==> config.mk <==
export PLATFORM = ihp-sg13g2
export DESIGN_NAME = modn_cascade
export DESIGN_NICKNAME = d
export VERILOG_FILES = /design/src/rtl/stopwatch_pkg.sv /design/src/rtl/modn_digit.sv /design/src/rtl/modn_cascade.sv
export SDC_FILE = /design/constraint.sdc
export NUM_CORES = 1
export LEC_CHECK = 0
export ABC_AREA = 1
export BUFFER_PORTS_ARGS = -buffer_cell sg13g2_buf_2
export CAP_MARGIN = 20
export CORE_MARGIN = 30
export CORE_UTILIZATION = 50
export DETAILED_ROUTE_END_ITERATION = 16
export HOLD_SLACK_MARGIN = 0.08
export PLACE_DENSITY = 0.75
export SLEW_MARGIN = 20
export SYNTH_ARGS = -nofsm -noshare
export SYNTH_HDL_FRONTEND = slang
export SYNTH_HIERARCHICAL = 1
export SYNTH_SLANG_ARGS = --single-unit
==> constraint.sdc <==
create_clock -name clk_i -period 1.33 [get_ports clk_i]
set_input_delay 0 -clock clk_i [delete_from_list [all_inputs] [get_ports clk_i]]
set_output_delay 0 -clock clk_i [all_outputs]
set_load 0.01 [all_outputs]
==> src/rtl/stopwatch_pkg.sv <==
// -----------------------------------------------------------------------------
// stopwatch_pkg
// Shared constants and helpers for the stopwatch time base.
//   DIGIT_W       : width of one BCD digit (4 bits)
//   MM_SS_MODULI  : default packed moduli, mod 10, 6, 10, 6 (mm:ss), digit 0 in [3:0]
//   modulus_of()  : extracts the modulus field of digit idx from a packed vector
// -----------------------------------------------------------------------------
package stopwatch_pkg;

    localparam int          DIGIT_W      = 4;
    localparam logic [15:0] MM_SS_MODULI = 16'h6A6A;

    // Field idx of a packed moduli vector (up to 8 digits, zero-extended by caller).
    function automatic logic [3:0] modulus_of(input logic [31:0] moduli, input int idx);
        return moduli[4*idx +: 4];
    endfunction

endpackage

==> src/rtl/modn_digit.sv <==
// -----------------------------------------------------------------------------
// modn_digit
// One modulo-MODULUS digit register of the cascade.
// Optional feature macro: MODN_DOWN_EN (enables down counting; otherwise up_i
// is ignored and the digit counts up only).
// Ports:
//   clk_i        rising-edge clock
//   reset_i      synchronous active-high reset, clears the digit
//   step_i       advance this digit by one (ripple enable from lower digits)
//   up_i         1 = count up, 0 = count down (MODN_DOWN_EN builds only)
//   load_i       parallel load strobe, overrides step_i
//   load_val_i   value to load; out-of-range values load 0
//   value_o      current digit value (registered)
//   terminal_o   digit sits at its terminal value for the current direction
//   range_err_o  load_val_i is >= MODULUS (combinational)
// -----------------------------------------------------------------------------
module modn_digit
    import stopwatch_pkg::*;
#(
    parameter logic [3:0] MODULUS = 4'd10
) (
    input  logic         clk_i,
    input  logic         reset_i,
    input  logic         step_i,
    input  logic         up_i,
    input  logic         load_i,
    input  logic [3:0]   load_val_i,
    output logic [3:0]   value_o,
    output logic         terminal_o,
    output logic         range_err_o
);

    localparam logic [3:0] MAX_VAL = MODULUS - 4'd1;

    logic [3:0] value_q;
    logic [3:0] value_d;
    logic       up_s;

`ifdef MODN_DOWN_EN
    assign up_s = up_i;
`else
    // Up-only build: direction input is tied off and never used.
    logic unused_up_s;
    assign unused_up_s = up_i;
    assign up_s        = 1'b1;
`endif

    assign range_err_o = (load_val_i >= MODULUS);
    assign value_o     = value_q;

`ifdef MODN_DOWN_EN
    assign terminal_o = up_s ? (value_q == MAX_VAL) : (value_q == 4'd0);
`else
    assign terminal_o = (value_q == MAX_VAL);
`endif

    // Next-state: load beats step; step wraps at the terminal value.
    always_comb begin
        value_d = value_q;
        if (load_i) begin
            value_d = range_err_o ? 4'd0 : load_val_i;
        end else if (step_i) begin
            if (up_s) begin
                value_d = (value_q == MAX_VAL) ? 4'd0 : (value_q + 4'd1);
            end else begin
`ifdef MODN_DOWN_EN
                value_d = (value_q == 4'd0) ? MAX_VAL : (value_q - 4'd1);
`else
                value_d = value_q;
`endif
            end
        end else begin
            value_d = value_q;
        end
    end

    // Digit register with synchronous reset.
    always_ff @(posedge clk_i) begin
        if (reset_i) begin
            value_q <= 4'd0;
        end else begin
            value_q <= value_d;
        end
    end

endmodule

==> src/rtl/modn_cascade.sv <==
// -----------------------------------------------------------------------------
// modn_cascade
// Chain of DIGITS modulo-N digit counters forming the stopwatch time base.
// Optional feature macro: MODN_DOWN_EN (up/down counting; default up only).
// Parameters:
//   DIGITS   number of cascaded digits (1..8)
//   MODULI   packed per-digit moduli, 4 bits each, digit 0 in [3:0], each 2..10
// Ports:
//   clk_i        rising-edge clock
//   reset_i      synchronous active-high reset, clears all state
//   enable_i     count tick
//   up_i         1 = count up, 0 = count down
//   load_i       parallel load strobe (beats enable_i)
//   load_val_i   BCD load value, digit 0 in [3:0]
//   q_o          current digit values (registered)
//   tc_o         enable_i AND every digit terminal (combinational, for next stage)
//   overflow_o   sticky chain-wrap flag, cleared by reset or load
//   load_err_o   one-cycle pulse after a load with any out-of-range field
// -----------------------------------------------------------------------------
module modn_cascade
    import stopwatch_pkg::*;
#(
    parameter int                  DIGITS = 4,
    parameter logic [4*DIGITS-1:0] MODULI = MM_SS_MODULI
) (
    input  logic                  clk_i,
    input  logic                  reset_i,
    input  logic                  enable_i,
    input  logic                  up_i,
    input  logic                  load_i,
    input  logic [4*DIGITS-1:0]   load_val_i,
    output logic [4*DIGITS-1:0]   q_o,
    output logic                  tc_o,
    output logic                  overflow_o,
    output logic                  load_err_o
);

    // carry_s[i] is the step enable of digit i: enable AND all lower digits terminal.
    logic [DIGITS:0]   carry_s;
    logic [DIGITS-1:0] terminal_s;
    logic [DIGITS-1:0] range_err_s;

    logic overflow_q;
    logic overflow_d;
    logic load_err_q;
    logic load_err_d;

    assign carry_s[0] = enable_i;

    for (genvar i = 0; i < DIGITS; i++) begin : g_digit
        modn_digit #(
            .MODULUS (modulus_of(32'(MODULI), i))
        ) u_digit (
            .clk_i       (clk_i),
            .reset_i     (reset_i),
            .step_i      (carry_s[i]),
            .up_i        (up_i),
            .load_i      (load_i),
            .load_val_i  (load_val_i[4*i +: 4]),
            .value_o     (q_o[4*i +: 4]),
            .terminal_o  (terminal_s[i]),
            .range_err_o (range_err_s[i])
        );
        assign carry_s[i+1] = carry_s[i] & terminal_s[i];
    end

    // Whole chain terminal and enabled: the edge that wraps every digit.
    assign tc_o       = carry_s[DIGITS];
    assign overflow_o = overflow_q;
    assign load_err_o = load_err_q;

    // Flag next-state: load clears overflow and reports range errors; tc sets overflow.
    always_comb begin
        overflow_d = overflow_q;
        load_err_d = 1'b0;
        if (load_i) begin
            overflow_d = 1'b0;
            load_err_d = |range_err_s;
        end else if (tc_o) begin
            overflow_d = 1'b1;
        end else begin
            overflow_d = overflow_q;
        end
    end

    // Flag registers with synchronous reset.
    always_ff @(posedge clk_i) begin
        if (reset_i) begin
            overflow_q <= 1'b0;
            load_err_q <= 1'b0;
        end else begin
            overflow_q <= overflow_d;
            load_err_q <= load_err_d;
        end
    end

endmodule

== After elaboration in Yosys (flattened, before gate mapping) ==
Index checks and enable logic that the tools add are counted.

* $lt $le $gt $ge: 4
* Div/mod/pow operators: 0
* Bitwise logic cells: 5
* Add/subtract/negate cells: 4
* Eq/ne operators: 4
* Shift operators: 0
* Reductions and logical operators: 7
* Multipliers: 0
* Mux-type cells: 16

{| class="wikitable"
|+ Operators with widths
! kind !! count
|-
| 4-bit two-way mux || 16
|-
| 4-bit by 1-bit adder with 4-bit output, second input constant || 4
|-
| 4-bit by 3-bit equality test with 1-bit output, second input constant || 2
|-
| 4-bit equality test, second input constant || 2
|-
| 4-bit by 3-bit >= comparator with 1-bit output, second input constant || 2
|-
| 4-bit >= comparator, second input constant || 2
|-
| 2-bit nonzero test || 4
|-
| 1-bit AND || 4
|-
| 2-bit OR reduction || 2
|-
| 4-bit OR reduction || 1
|-
| 1-bit inverter || 1
|}

* Word-level logic and storage cells: 46
* Bits in latches: 0
* Bits in registers: 18
* ROM bits: 0
* Memories: 0
* Input port bits: 21
* RAM bits: 0
* Output and inout bits: 19

== Depth between registers and ports, before layout ==
Gate-level depths: netlist of the first run.

* Word-level depth: 6
* Gate-level depth with buffers: 11
* Mapped depth without buffers: 11

== Modules after synthesis ==
The synthesis of the first run kept the hierarchy.

{| class="wikitable"
|+ Modules (own cells, without submodules)
! module !! sequential area each (µm²) !! cells an instance !! instances !! area each (µm²)
|-
| modn_digit at g_digit[1].u_digit ... || 196.0 || 49 || 2 || 575.2
|-
| modn_digit at g_digit[0].u_digit ... || 196.0 || 44 || 2 || 538.9
|-
| modn_cascade || 98.0 || 15 || 1 || 206.8
|}

== Worst setup path before layout of the first run ==
OpenSTA, ideal clock, no wires.

* Kind: flip-flop to flip-flop
* From: reg g_digit[0].u_digit.value_q[0]
* To: reg g_digit[3].u_digit.value_q[1]
* Path buffers: 0
* Arrival time: 0.979 ns
* Period minus slack after synthesis: 1.098 ns
* Library setup time: 0.118 ns
* Stages on the path, launching flop included: 12
* Setup slack: 0.232 ns
* Required time: 1.212 ns
* Cell sequence: dfrbpq_1 > inv_2 > nor2_1 > and2_1 > nand2_2 > nor2b_2 > and2_1 > nor2_2 > inv_1 > nand2_1 > nor2_2 > nor2b_2

* Word-level cells in the longest chain between the ends: 5

{| class="wikitable"
|+ RTL lines
! element !! line !! text
|-
| start, declared || modn_digit.sv:35 || <nowiki>logic [3:0] value_q;</nowiki>
|-
| start signal, assigned || modn_digit.sv:82 || <nowiki>value_q <= value_d;</nowiki>
|-
| 4-bit equality test || modn_digit.sv:54 || <nowiki>assign terminal_o = (value_q == MAX_VAL);</nowiki>
|-
| via terminal_s[0] || modn_cascade.sv:40 || <nowiki>logic [DIGITS-1:0] terminal_s;</nowiki>
|-
| 1-bit AND (2 in a row) || modn_cascade.sv:64 || <nowiki>assign carry_s[i+1] = carry_s[i] & terminal_s[i];</nowiki>
|-
| via carry_s[2] || modn_cascade.sv:39 || <nowiki>logic [DIGITS:0] carry_s;</nowiki>
|-
| 1-bit AND || modn_cascade.sv:64 ||
|-
| via carry_s[3] || modn_cascade.sv:39 ||
|-
| 2-bit nonzero test (no line) || n/a ||
|-
| end signal, assigned || modn_digit.sv:82 ||
|-
| end, declared || modn_digit.sv:35 ||
|}

The timed path passes the listed nets, and every way through them passes these cells.
A chain may end at the register's enable or synchronous reset.

== Worst setup path after layout of the first run ==
* From: in load_i
* To: reg g_digit[0].u_digit.value_q[1]

* Word-level cells in the longest chain between the ends: 1
* Elaborated cells between the ends (all ways): 2
* Classes of those cells: 1 x mux; 1 x reduce/logical

{| class="wikitable"
|+ RTL lines
! element !! line !! text
|-
| start, declared || modn_cascade.sv:30 || <nowiki>input logic load_i,</nowiki>
|-
| 4-bit two-way mux / 2-bit nonzero test (equally long branches) || n/a ||
|}

Parallel ways exist; a longest one is shown, timed or not.

==> metrics.md, run 1 <==
| Metric | Value |
|---|---|
| Worst slew pin tran | 0.150 ns |
| Htree depth | 2 |
| Fin util | 0.699 |
| Final #Nets | ~310 |
| Cells after Synth | ~200 |
| Clock Latency Late Sink | 0.20 ns |
| Unrepaired setup endpoints after global routing | no |
| Critical path launch point type | input pin |
| PwrDens | 371 mW/mm² |
| Largest stage delay on the critical path | 0.39 ns |
| Chip width | 130 µm |
| Starting Density | 0.518 |
| Post-CTS Setup Bufs | 0 |
| Max clock buf depth | 2 |
| Final Max Slew Viols | 0 |
| Largest net degree at the start of global routing | 9 |
| Top Ports | 40 |
| Status | finished, final reports clean |
| Pleak | 105 nW |
| Gr ovfl total | 0 |
| Hold path depth | 5 |
| Vias | 1412 |
| Rows | 18 |
| CP Class | in2reg |
| Number of max-fanout violations in the final report | 0 |
| R2R Path End | g_digit[3].u_digit/value_o[2] |
| Antenna viol nets, final | 0 |
| Min-Delay Path Class | in2reg |
| Vias in the first global route | 1406 |
| Clk root buf | buf_2 |
| CP cell instances | dlygate4sd3_1, buf_2, buf_2, inv_2, nor2_1, a21oi_1, dlygate4sd3_1, a21oi_1 |
| Crit end category | flop |
| ANT cells | 0 |
| Grt Metal4 use | 0 |
| Final hold vios | 0 |
| DR pass1 iterations | 4 |
| Most Crowded Layer GR | Metal2 |
| Ys Warns | 7 |
| Seq cells post-synth | 18 |
| Via density | 4.97 |
| Crit path DAT | around 1.3 ns |
| Placed wire-length estimate | approximately 4200 µm |
| First-pass GRT wire length | 8490 µm |
| Die height | 130 µm |
| Worst r2r path cells | 11 |
| WHS Endpoint | overflow_o |
| Routing usage on Metal3 | 0.0620 |
| Worst path bufs/invs | 5 |
| Area added between synthesis and finish | 35.0% |
| Tcrit/Tclk final | 0.924 |
| CTS tree | built |
| CP top delay family | buffers and inverters |
| Max-Slew Margin vs Limit | 0.940 |
| Worst Hold Launch | enable_i |
| Netlist cell types | 22 |
| GRT Total Usage | 0.0436 |
| Final GP Congestion | 0.511 |
| Drt first-iter violations | slightly above 90 |
| Max-Cap Viols | 0 |
| DR WL/cell | 19.3 µm |
| R2r setup slk | 0.18 ns |
| Post-Route Setup TNS | 0 ns |
| Sink Count | 18 |
| Worst R2R Start | g_digit[0].u_digit/value_o[3] |
| PortBufs | 38 |
| Core Region | roughly 0.0047 mm² |
| Post-synthesis sequential area ratio | 0.362 |
| Drt total wl | 5480 µm |
| Worst VDD drop | 5.37 mV |
| Ratio of cells with drive above 1 in the final layout | 0.278 |
| Setup violators final | 0 |
| Syn Area/Cell | 12.1 µm² |
| CP Max Fanout | 8 |
| Routing usage on Metal2 | 0.119 |
| CTS Buf Count | 5 |
| Crit path time final | 1.23 ns |
| Clock Skew | ~0.0078 ns |
| # Taps | 0 |
| CP required | 1.40 ns |
| Fmax | 813 MHz |
| Initial antenna violation count | 0 |
| Mapped Area | 0.00243 mm² |
| Critical path's slowest cell | dlygate4sd3_1 |
| DIE AREA | 0.0168 mm² |
| Worst-path clk slew | 0.06 ns |
| Drt drc | 0 |
[Yosys cell counts, drive strengths merged]
master | count | area share
tiehi | 5 | 0.015
nand3 | 9 | 0.034
nor4 | 1 | 0.0045
nand2b | 1 | 0.0037
dfrbpq | 18 | 0.36
nor2 | 26 | 0.092
nand2 | 37 | 0.12
nor2b | 5 | 0.026
a21oi | 25 | 0.098
nor3 | 7 | 0.032
xnor2 | 2 | 0.012
a21o | 2 | 0.010
o21ai | 12 | 0.045
nand4 | 6 | 0.027
xor2 | 2 | 0.012
and2 | 3 | 0.011
inv | 40 | 0.095
[layer usage]
| layer | wire length, µm | share of wire |
|---|---|---|
| Metal5 | 0 | 0 |
| Metal4 | 134 | 0.024 |
| Metal3 | 2140 | 0.39 |
| Metal2 | 3200 | 0.58 |
[worst reg2reg max path, stage by stage, from the launching register on]
cell and delay, ns:
dfrbpq_1 0.23, inv_2 0.04, nor2_1 0.09, and2_1 0.12, nand2_2 0.06, nor2b_2 0.08
and2_1 0.12, nor2_2 0.06, inv_1 0.07, nand2_1 0.07, nor2_2 0.07, nor2b_2 0.03
[how the worst max path moves through the flow]
stage | start | depth (start not counted) | slack, ns | to
floorplan | g_digit[0].u_digit/value_o[0] | 11 | 0.23 | g_digit[3].u_digit/value_o[1]
global placement | g_digit[0].u_digit/value_o[3] | 11 | 0.21 | g_digit[3].u_digit/value_o[2]
detailed placement | g_digit[0].u_digit/value_o[3] | 11 | 0.20 | g_digit[3].u_digit/value_o[2]
CTS | load_i | 8 | 0.02 | g_digit[0].u_digit/value_o[3]
global route | load_i | 8 | 0.04 | g_digit[0].u_digit/value_o[0]
finish | load_i | 8 | 0.10 | g_digit[0].u_digit/value_o[1]
[cells by family (layout without fill, tap and decap cells)]
kind of cell | after synthesis | count (layout) | share of synthesized area
AND/OR/NAND/NOR | 95 | 95 | 0.351
buffers and inverters | 40 | 110 | 0.0954
AO/OA/AOI/OAI | 39 | 39 | 0.153
flip-flops | 18 | 18 | 0.362
other | 5 | 18 | 0.0149
XOR/XNOR | 4 | 4 | 0.0238
[state kept, by name, summed over array words and instances, names as in the netlist]
name,flops
g_digit.u_digit/value_o,16
load_err_o,1
overflow_o,1
[layout by cell type, fill, tap and decap left out, types with 3 or more instances in the layout]
cell	instances
buf_2	45
inv_1	34
nand2_1	30
a21oi_1	23
dlygate4sd3_1	19
dfrbpq_1	18
tiehi	18
nor2_1	16
o21ai_1	12
nor2_2	10
nand3_1	9
inv_2	8
nand2_2	7
nand4_1	6
nor2b_2	5
nor3_1	5
buf_1	4
and2_1	3
[timing repair]
| item | in CTS | in global routing |
|---|---|---|
| resized for setup | 0 | 2 |
| hold endpoints to repair | 12 | 0 |
| hold buffers | 19 | 0 |
| endpoints found under the setup margin | 0 | 4 |
[area by class of cell]
type                    instances  area (µm²)
tie cells                      18         131
multi-input cells             138        1280
repair buffers                 63         702
flip-flops and latches         18         882
clock inverters                 2        10.9
inverters                      40         232
fillers                       251        1420
clock buffers                   5        45.4
[where the power goes]
group | internal [mW] | switching [mW]
registers | 0.761 | 0.0228
clock network | 0.0795 | 0.132
logic | 0.111 | 0.112
total | 0.951 | 0.267
[metrics by stage]
stage | hold WS, ns | power [mW] | setup slack (ns) | area [µm²] | instances
after detailed placement | 0.184 | 0.981 | 0.200 | 2920 | 258
final | 0.0866 | 1.22 | 0.101 | 3290 | 284
after floorplan | 0.0581 | 0.901 | 0.232 | 2530 | 214
after CTS | 0.0907 | 1.22 | 0.0197 | 3280 | 284
after global routing | 0.101 | 1.27 | 0.0419 | 3290 | 284
after global placement | 0.181 | 0.978 | 0.206 | 2920 | 258
(Power assumes the default switching activity.)
==> run 2, diff against run 1 <==
==> constraint.sdc (replaced) <==
create_clock -name clk_i -period 1.3 [get_ports clk_i]
set_input_delay 0 -clock clk_i [delete_from_list [all_inputs] [get_ports clk_i]]
set_output_delay 0 -clock clk_i [all_outputs]
set_load 0.01 [all_outputs]
==> metrics.md, run 2 (same netlist as run 1, synthesis figures left out) <==
| Metric | Value |
|---|---|
| DIE AREA | 0.0168 mm² (unchanged) |
| Clock Latency Late Sink | 0.20 ns (about the same) |
| Sink Count | 18 (unchanged) |
| Drt total wl | 5520 µm (was 5480 µm) |
| Starting Density | 0.518 (unchanged) |
| Unrepaired setup endpoints after global routing | no (unchanged) |
| DR pass1 iterations | 4 (unchanged) |
| Number of max-fanout violations in the final report | 0 (unchanged) |
| Worst-path clk slew | 0.07 ns (was 0.06 ns) |
| Post-Route Setup TNS | 0 ns (unchanged) |
| Commonest cells after routing, fill and taps aside | buf_2 (43), inv_1 (34), nand2_1 (30) (was buf_2 (45), inv_1 (34), nand2_1 (30)) |
| Setup WS pre-CTS | 0.136 ns (was 0.200 ns) |
| ANT cells | 0 (unchanged) |
| Fmax | 796 MHz |
| Final setup margin | 0.0432 ns (was 0.101 ns) |
| First-pass GRT wire length | 8580 µm (was 8490 µm) |
| Status | finished, final reports clean (unchanged) |
| Critical path launch point type | input pin (unchanged) |
| Placed wire-length estimate | 4090 µm (was 4200 µm) |
| Worst R2R Start | g_digit[0].u_digit/value_o[1] (was g_digit[0].u_digit/value_o[3]) |
| Final Max Slew Viols | 0 (unchanged) |
| CTS Buf Count | 5 (unchanged) |
| Gr ovfl total | 0 (unchanged) |
| WHS Endpoint | overflow_o (unchanged) |
| Clk root buf | buf_2 (unchanged) |
| Crit path time final | 1.26 ns |
| CP required | 1.39 ns (was 1.40 ns) |
| Antenna viol nets, final | 0 (unchanged) |
| Final #Nets | 306 (was 305) |
| Via density | 5.14 (was 4.97) |
| CTS tree | built (unchanged) |
| Tcrit/Tclk final | 0.967 |
| Max reg flops | 16 (unchanged) |
| Core Region | 0.00470 mm² (unchanged) |
| Post-CTS Setup Bufs | 0 (unchanged) |
| Final hold vios | 0 (unchanged) |
| Crit path DAT | 1.35 ns (was 1.30 ns) |
| Initial antenna violation count | 0 (unchanged) |
| Htree depth | 2 (unchanged) |
| PortBufs | 38 (unchanged) |
| Drt drc | 0 (unchanged) |
| # Taps | 0 (unchanged) |
| Crit end category | flop (unchanged) |
| Largest net degree at the start of global routing | 9 (unchanged) |
| Commonest non-fill, non-tap cell in the layout | buf_2 (unchanged) |
| Drt first-iter violations | 143 (was 92) |
| Vias | 1466 (was 1412) |
| Worst Hold Launch | enable_i (unchanged) |
| Worst r2r path cells | 10 (was 11) |
| R2R Path End | g_digit[3].u_digit/value_o[2] (unchanged) |
| Max clock buf depth | 2 (unchanged) |
| Clock Skew | 0.0123 ns (was 0.00777 ns) |
| CP Max Fanout | 1 (was 8) |
| Top Ports | 40 (unchanged) |
| Worst VDD drop | 3.46 mV (was 5.37 mV) |
| Pleak | 104 nW (was 105 nW) |
| CP Class | in2reg (unchanged) |
| Die height | 130 µm (unchanged) |
| DR WL/cell | 19.4 µm (was 19.3 µm) |
| R2r setup slk | 0.14 ns (was 0.18 ns) |
| Hold path depth | 5 (unchanged) |
| GRT Total Usage | 0.0449 (was 0.0436) |
| Rows | 18 (unchanged) |
| Area added between synthesis and finish | 36.0% (was 35.0%) |
| Max-Slew Margin vs Limit | 0.913 (was 0.940) |
| Ratio of cells with drive above 1 in the final layout | 0.274 (was 0.278) |
| Final GP Congestion | 0.511 (about the same) |
| Vias in the first global route | 1431 (was 1406) |
| Setup violators final | 0 (unchanged) |
| Worst slew pin tran | 0.219 ns (was 0.150 ns) |
| Chip width | 130 µm (unchanged) |
| Max-Cap Viols | 0 (unchanged) |
| Min-Delay Path Class | in2reg (unchanged) |
| PwrDens | 379 mW/mm² (was 371 mW/mm²) |
[run 2: cell count changes in the layout (fill, tap and decap cells not counted), sizes merged]
cell         change
buf              -1
dlygate4sd3      +2
[run 2: what timing repair did]
action | in CTS | in global routing
hold endpoints to repair | 11 | 1
gates resized for setup | 0 | 1
hold buffers | 20 | 1
setup endpoints to repair | 0 | 3
[run 2: critical path, cell delays in order]
cell and delay [ns]:
dlygate4sd3_1 0.35, buf_2 0.07, nand3_1 0.06, dlygate4sd3_1 0.40
a21oi_1 0.08, dlygate4sd3_1 0.38
[run 2: metrics by stage]
step                      instances  total power [mW]  cell area [µm²]  hold slack, ns  utilization
after floorplan                 214             0.921             2530          0.0581            -
after global placement          257              1.00             2910           0.182        0.619
after detailed placement        257              1.00             2910           0.180        0.619
after CTS                       284              1.25             3290          0.0859        0.700
after global routing            285              1.30             3310          0.0867        0.704
final                           285              1.25             3310          0.0847        0.704
[run 2: area by class of cell]
| type | count | area (µm²) |
|---|---|---|
| Fill cell | 255 | 1390 |
| Tie cell | 18 | 131 |
| Clock inverter | 2 | 10.9 |
| Clock buffer | 5 | 45.4 |
| Inverter | 40 | 232 |
| Sequential cell | 18 | 884 |
| Multi-Input combinational cell | 138 | 1280 |
| Timing Repair Buffer | 64 | 724 |
[run 2: where the power goes]
part	internal [mW]	switching, mW
registers	0.779	0.0235
clock network	0.0814	0.139
logic	0.115	0.116
total	0.976	0.278
[run 2: worst max-delay path by stage]
| stage | slack, ns | to | cells after the start | start |
|---|---|---|---|---|
| finish | 0.04 | g_digit[0].u_digit/value_o[0] | 6 | load_val_i[0] |
| CTS | 0.10 | g_digit[0].u_digit/value_o[0] | 6 | load_val_i[0] |
| detailed placement | 0.14 | g_digit[3].u_digit/value_o[2] | 11 | g_digit[0].u_digit/value_o[3] |
| global route | 0.001 | g_digit[3].u_digit/value_o[3] | 10 | g_digit[0].u_digit/value_o[3] |
| floorplan | 0.20 | g_digit[3].u_digit/value_o[1] | 11 | g_digit[0].u_digit/value_o[0] |
| global placement | 0.17 | g_digit[3].u_digit/value_o[2] | 11 | g_digit[0].u_digit/value_o[3] |
[run 2: routing by layer]
metal / vias to the layer above / GRT usage / wire length (µm)
Metal5: - / 0 / 0
Metal4: 0 / 0 / 143
Metal3: 31 / 0.0653 / 2270
Metal2: 636 / 0.121 / 3100
Metal1: 799 / - / -
==> run 3, diff against run 2 <==
--- a/config.mk
+++ b/config.mk
@@ -8,11 +8,13 @@
 export ABC_AREA = 1
 export BUFFER_PORTS_ARGS = -buffer_cell sg13g2_buf_2
 export CAP_MARGIN = 20
+export CELL_PAD_IN_SITES_DETAIL_PLACEMENT = 1
+export CELL_PAD_IN_SITES_GLOBAL_PLACEMENT = 2
 export CORE_MARGIN = 30
-export CORE_UTILIZATION = 50
+export CORE_UTILIZATION = 31
 export DETAILED_ROUTE_END_ITERATION = 16
 export HOLD_SLACK_MARGIN = 0.08
-export PLACE_DENSITY = 0.75
+export PLACE_DENSITY = 0.79
 export SLEW_MARGIN = 20
 export SYNTH_ARGS = -nofsm -noshare
 export SYNTH_HDL_FRONTEND = slang
==> metrics.md, run 3 (same netlist as run 1, synthesis figures left out) <==
| Metric | Value |
|---|---|
| CTS Buf Count | 5 (unchanged) |
| Rows | 23 (was 18) |
| Worst r2r path cells | 11 (was 10) |
| Drt drc | 0 (unchanged) |
| PwrDens | 400 mW/mm² (was 379 mW/mm²) |
| Clock Skew | 0.00303 ns (was 0.0123 ns) |
| Largest net degree at the start of global routing | 9 (unchanged) |
| Crit end category | flop (unchanged) |
| CP required | 1.37 ns (was 1.39 ns) |
| Die height | 149 µm (was 130 µm) |
| CP cell instances | dlygate4sd3_1, buf_2, buf_2, inv_2, nor3_1, a21oi_1, dlygate4sd3_1, a21oi_1 (was dlygate4sd3_1, buf_2, nand3_1, dlygate4sd3_1, a21oi_1, dlygate4sd3_1) |
| R2R Path End | g_digit[3].u_digit/value_o[2] (unchanged) |
| Worst VDD drop | 3.40 mV (was 3.46 mV) |
| Antenna viol nets, final | 0 (unchanged) |
| DR WL/cell | 20.2 µm (was 19.4 µm) |
| Gr ovfl total | 0 (unchanged) |
| Unrepaired setup endpoints after global routing | no (unchanged) |
| Commonest non-fill, non-tap cell in the layout | buf_2 (unchanged) |
| Core Region | 0.00768 mm² (was 0.00470 mm²) |
| Tcrit/Tclk final | 0.930 (was 0.967) |
| Metal4 WL post-DR | 28 µm (was 143 µm) |
| Final hold vios | 0 (unchanged) |
| WHS Endpoint | g_digit[1].u_digit/value_o[2] (was overflow_o) |
| Htree depth | 2 (unchanged) |
| Worst R2R Start | g_digit[0].u_digit/value_o[3] (was g_digit[0].u_digit/value_o[1]) |
| Worst path bufs/invs | 5 (was 4) |
| Drt total wl | 5810 µm (was 5520 µm) |
| Crit path time final | 1.21 ns (was 1.26 ns) |
| Setup violators final | 0 (unchanged) |
| Cell area after layout | 0.00332 mm² (was 0.00331 mm²) |
| Final GP Congestion | 0.503 (was 0.511) |
| Post-Route Setup TNS | 0 ns (unchanged) |
| Final Non-Filler Cells | 287 (was 285) |
| Placed Area | 0.00293 mm² (was 0.00291 mm²) |
| Area added between synthesis and finish | 36.2% (was 36.0%) |
| Vias in the first global route | 1562 (was 1431) |
| First-pass GRT wire length | 9220 µm (was 8580 µm) |
| Pleak | 258 nW (was 104 nW) |
| CP Class | in2reg (unchanged) |
| Status | finished, final reports clean (unchanged) |
| ANT cells | 0 (unchanged) |
| CTS tree | built (unchanged) |
| Fmax | 828 MHz (was 796 MHz) |
| Drt first-iter violations | 49 (was 143) |
| Sink Count | 18 (unchanged) |
| Critical path launch point type | input pin (unchanged) |
| Chip width | 149 µm (was 130 µm) |
| DIE AREA | 0.0221 mm² (was 0.0168 mm²) |
| Crit path DAT | 1.28 ns (was 1.35 ns) |
| Commonest cells after routing, fill and taps aside | buf_2 (39), inv_1 (34), nand2_1 (30) (was buf_2 (43), inv_1 (34), nand2_1 (30)) |
| Vias | 1395 (was 1466) |
| Starting Density | 0.317 (was 0.518) |
| Final #Nets | 308 (was 306) |
| R2r setup slk | 0.11 ns (was 0.14 ns) |
| Final Max Slew Viols | 0 (unchanged) |
| Clk root buf | buf_4 (was buf_2) |
| Placed wire-length estimate | 4700 µm (was 4090 µm) |
| Worst-path clk slew | 0.04 ns (was 0.07 ns) |
| # Taps | 0 (unchanged) |
| Min Hold Slack | 0.106 ns (was 0.0847 ns) |
| PortBufs | 38 (unchanged) |
| Worst Hold Launch | load_val_i[6] (was enable_i) |
| Via density | 4.86 (was 5.14) |
| Crit path from | load_i (was load_val_i[0]) |
| CP Max Fanout | 7 (was 1) |
| Initial antenna violation count | 0 (unchanged) |
| Max-Slew Margin vs Limit | 0.932 (was 0.913) |
| CP top delay family | buffers and inverters (unchanged) |
| Metal2 wire length | 3360 µm (was 3100 µm) |
| Max-Cap Viols | 0 (unchanged) |
| Critical path's slowest cell | dlygate4sd3_1 (unchanged) |
| Max reg flops | 16 (unchanged) |
| Hold path depth | 5 (unchanged) |
| Max clock buf depth | 2 (unchanged) |
| Top Ports | 40 (unchanged) |
| Min-Delay Path Class | in2reg (unchanged) |
| DR pass1 iterations | 4 (unchanged) |
| Worst slew pin tran | 0.170 ns (was 0.219 ns) |
| WL Metal3 | 2420 µm (was 2270 µm) |
| Clock Latency Late Sink | 0.19 ns (was 0.20 ns) |
| Largest stage delay on the critical path | 0.38 ns (was 0.40 ns) |
| Ratio of cells with drive above 1 in the final layout | 0.272 (was 0.274) |
| DP Cell Count | 260 (was 257) |
| GRT Total Usage | 0.0372 (was 0.0449) |
| Number of max-fanout violations in the final report | 0 (unchanged) |
==> run 3: cell types whose count changed in the layout (fill, tap and decap cells not counted), sizes merged <==
cell / change
buf: +6
dlygate4sd3: -4
==> run 3: final cells by class <==
class                      instances  area, µm²
clock buffer                       5       72.6
tie                               18        131
fill                             606       4360
timing repair buffer              66        704
clock inverter                     2       10.9
sequential                        18        882
inverter                          40        232
multi-input combinational        138       1280
==> run 3: worst min-delay path: cells and delay by family <==
family | cells | cell delay (ns)
buffers and inverters | 1 | 0.07
and+or+nand+nor | 4 | 0.21
==> run 3: metal layers <==
| layer | global-route usage | up-vias | part of all wire |
|---|---|---|---|
| Metal5 | 0 | - | 0 |
| Metal3 | 0.0579 | 4 | 0.42 |
| Metal4 | 0 | 0 | 0.0048 |
| Metal1 | - | 802 | - |
| Metal2 | 0.0949 | 589 | 0.58 |
==> run 3: worst max-delay path by stage <==
stage	cells past startpoint	slack, ns	to
global placement	11	0.13	g_digit[3].u_digit/value_o[2]
finish	8	0.09	g_digit[0].u_digit/value_o[3]
CTS	8	0.01	g_digit[0].u_digit/value_o[3]
global route	11	0.01	g_digit[3].u_digit/value_o[1]
detailed placement	11	0.12	g_digit[3].u_digit/value_o[2]
floorplan	11	0.20	g_digit[3].u_digit/value_o[1]
==> run 3: where the power goes <==
group / total (mW) / switching, mW / internal (mW)
combinational: 0.230 / 0.119 / 0.111
clock: 0.292 / 0.146 / 0.146
sequential: 0.803 / 0.0206 / 0.783
total: 1.33 / 0.285 / 1.04
==> run 3: timing repair <==
action                     CTS  global route
gates resized for setup      0             1
hold buffers                17             0
setup buffers                0             3
hold endpoints to repair    12             0
setup endpoints to repair    0             2
==> run 3: per-stage QoR <==
step / utilization / setup WS, ns / power [mW]
after floorplan: - / 0.202 / 0.921
after global placement: 0.382 / 0.132 / 1.01
after detailed placement: 0.382 / 0.117 / 1.01
after CTS: 0.429 / 0.0107 / 1.34
after global routing: 0.432 / 0.0141 / 1.39
final: 0.432 / 0.0916 / 1.33
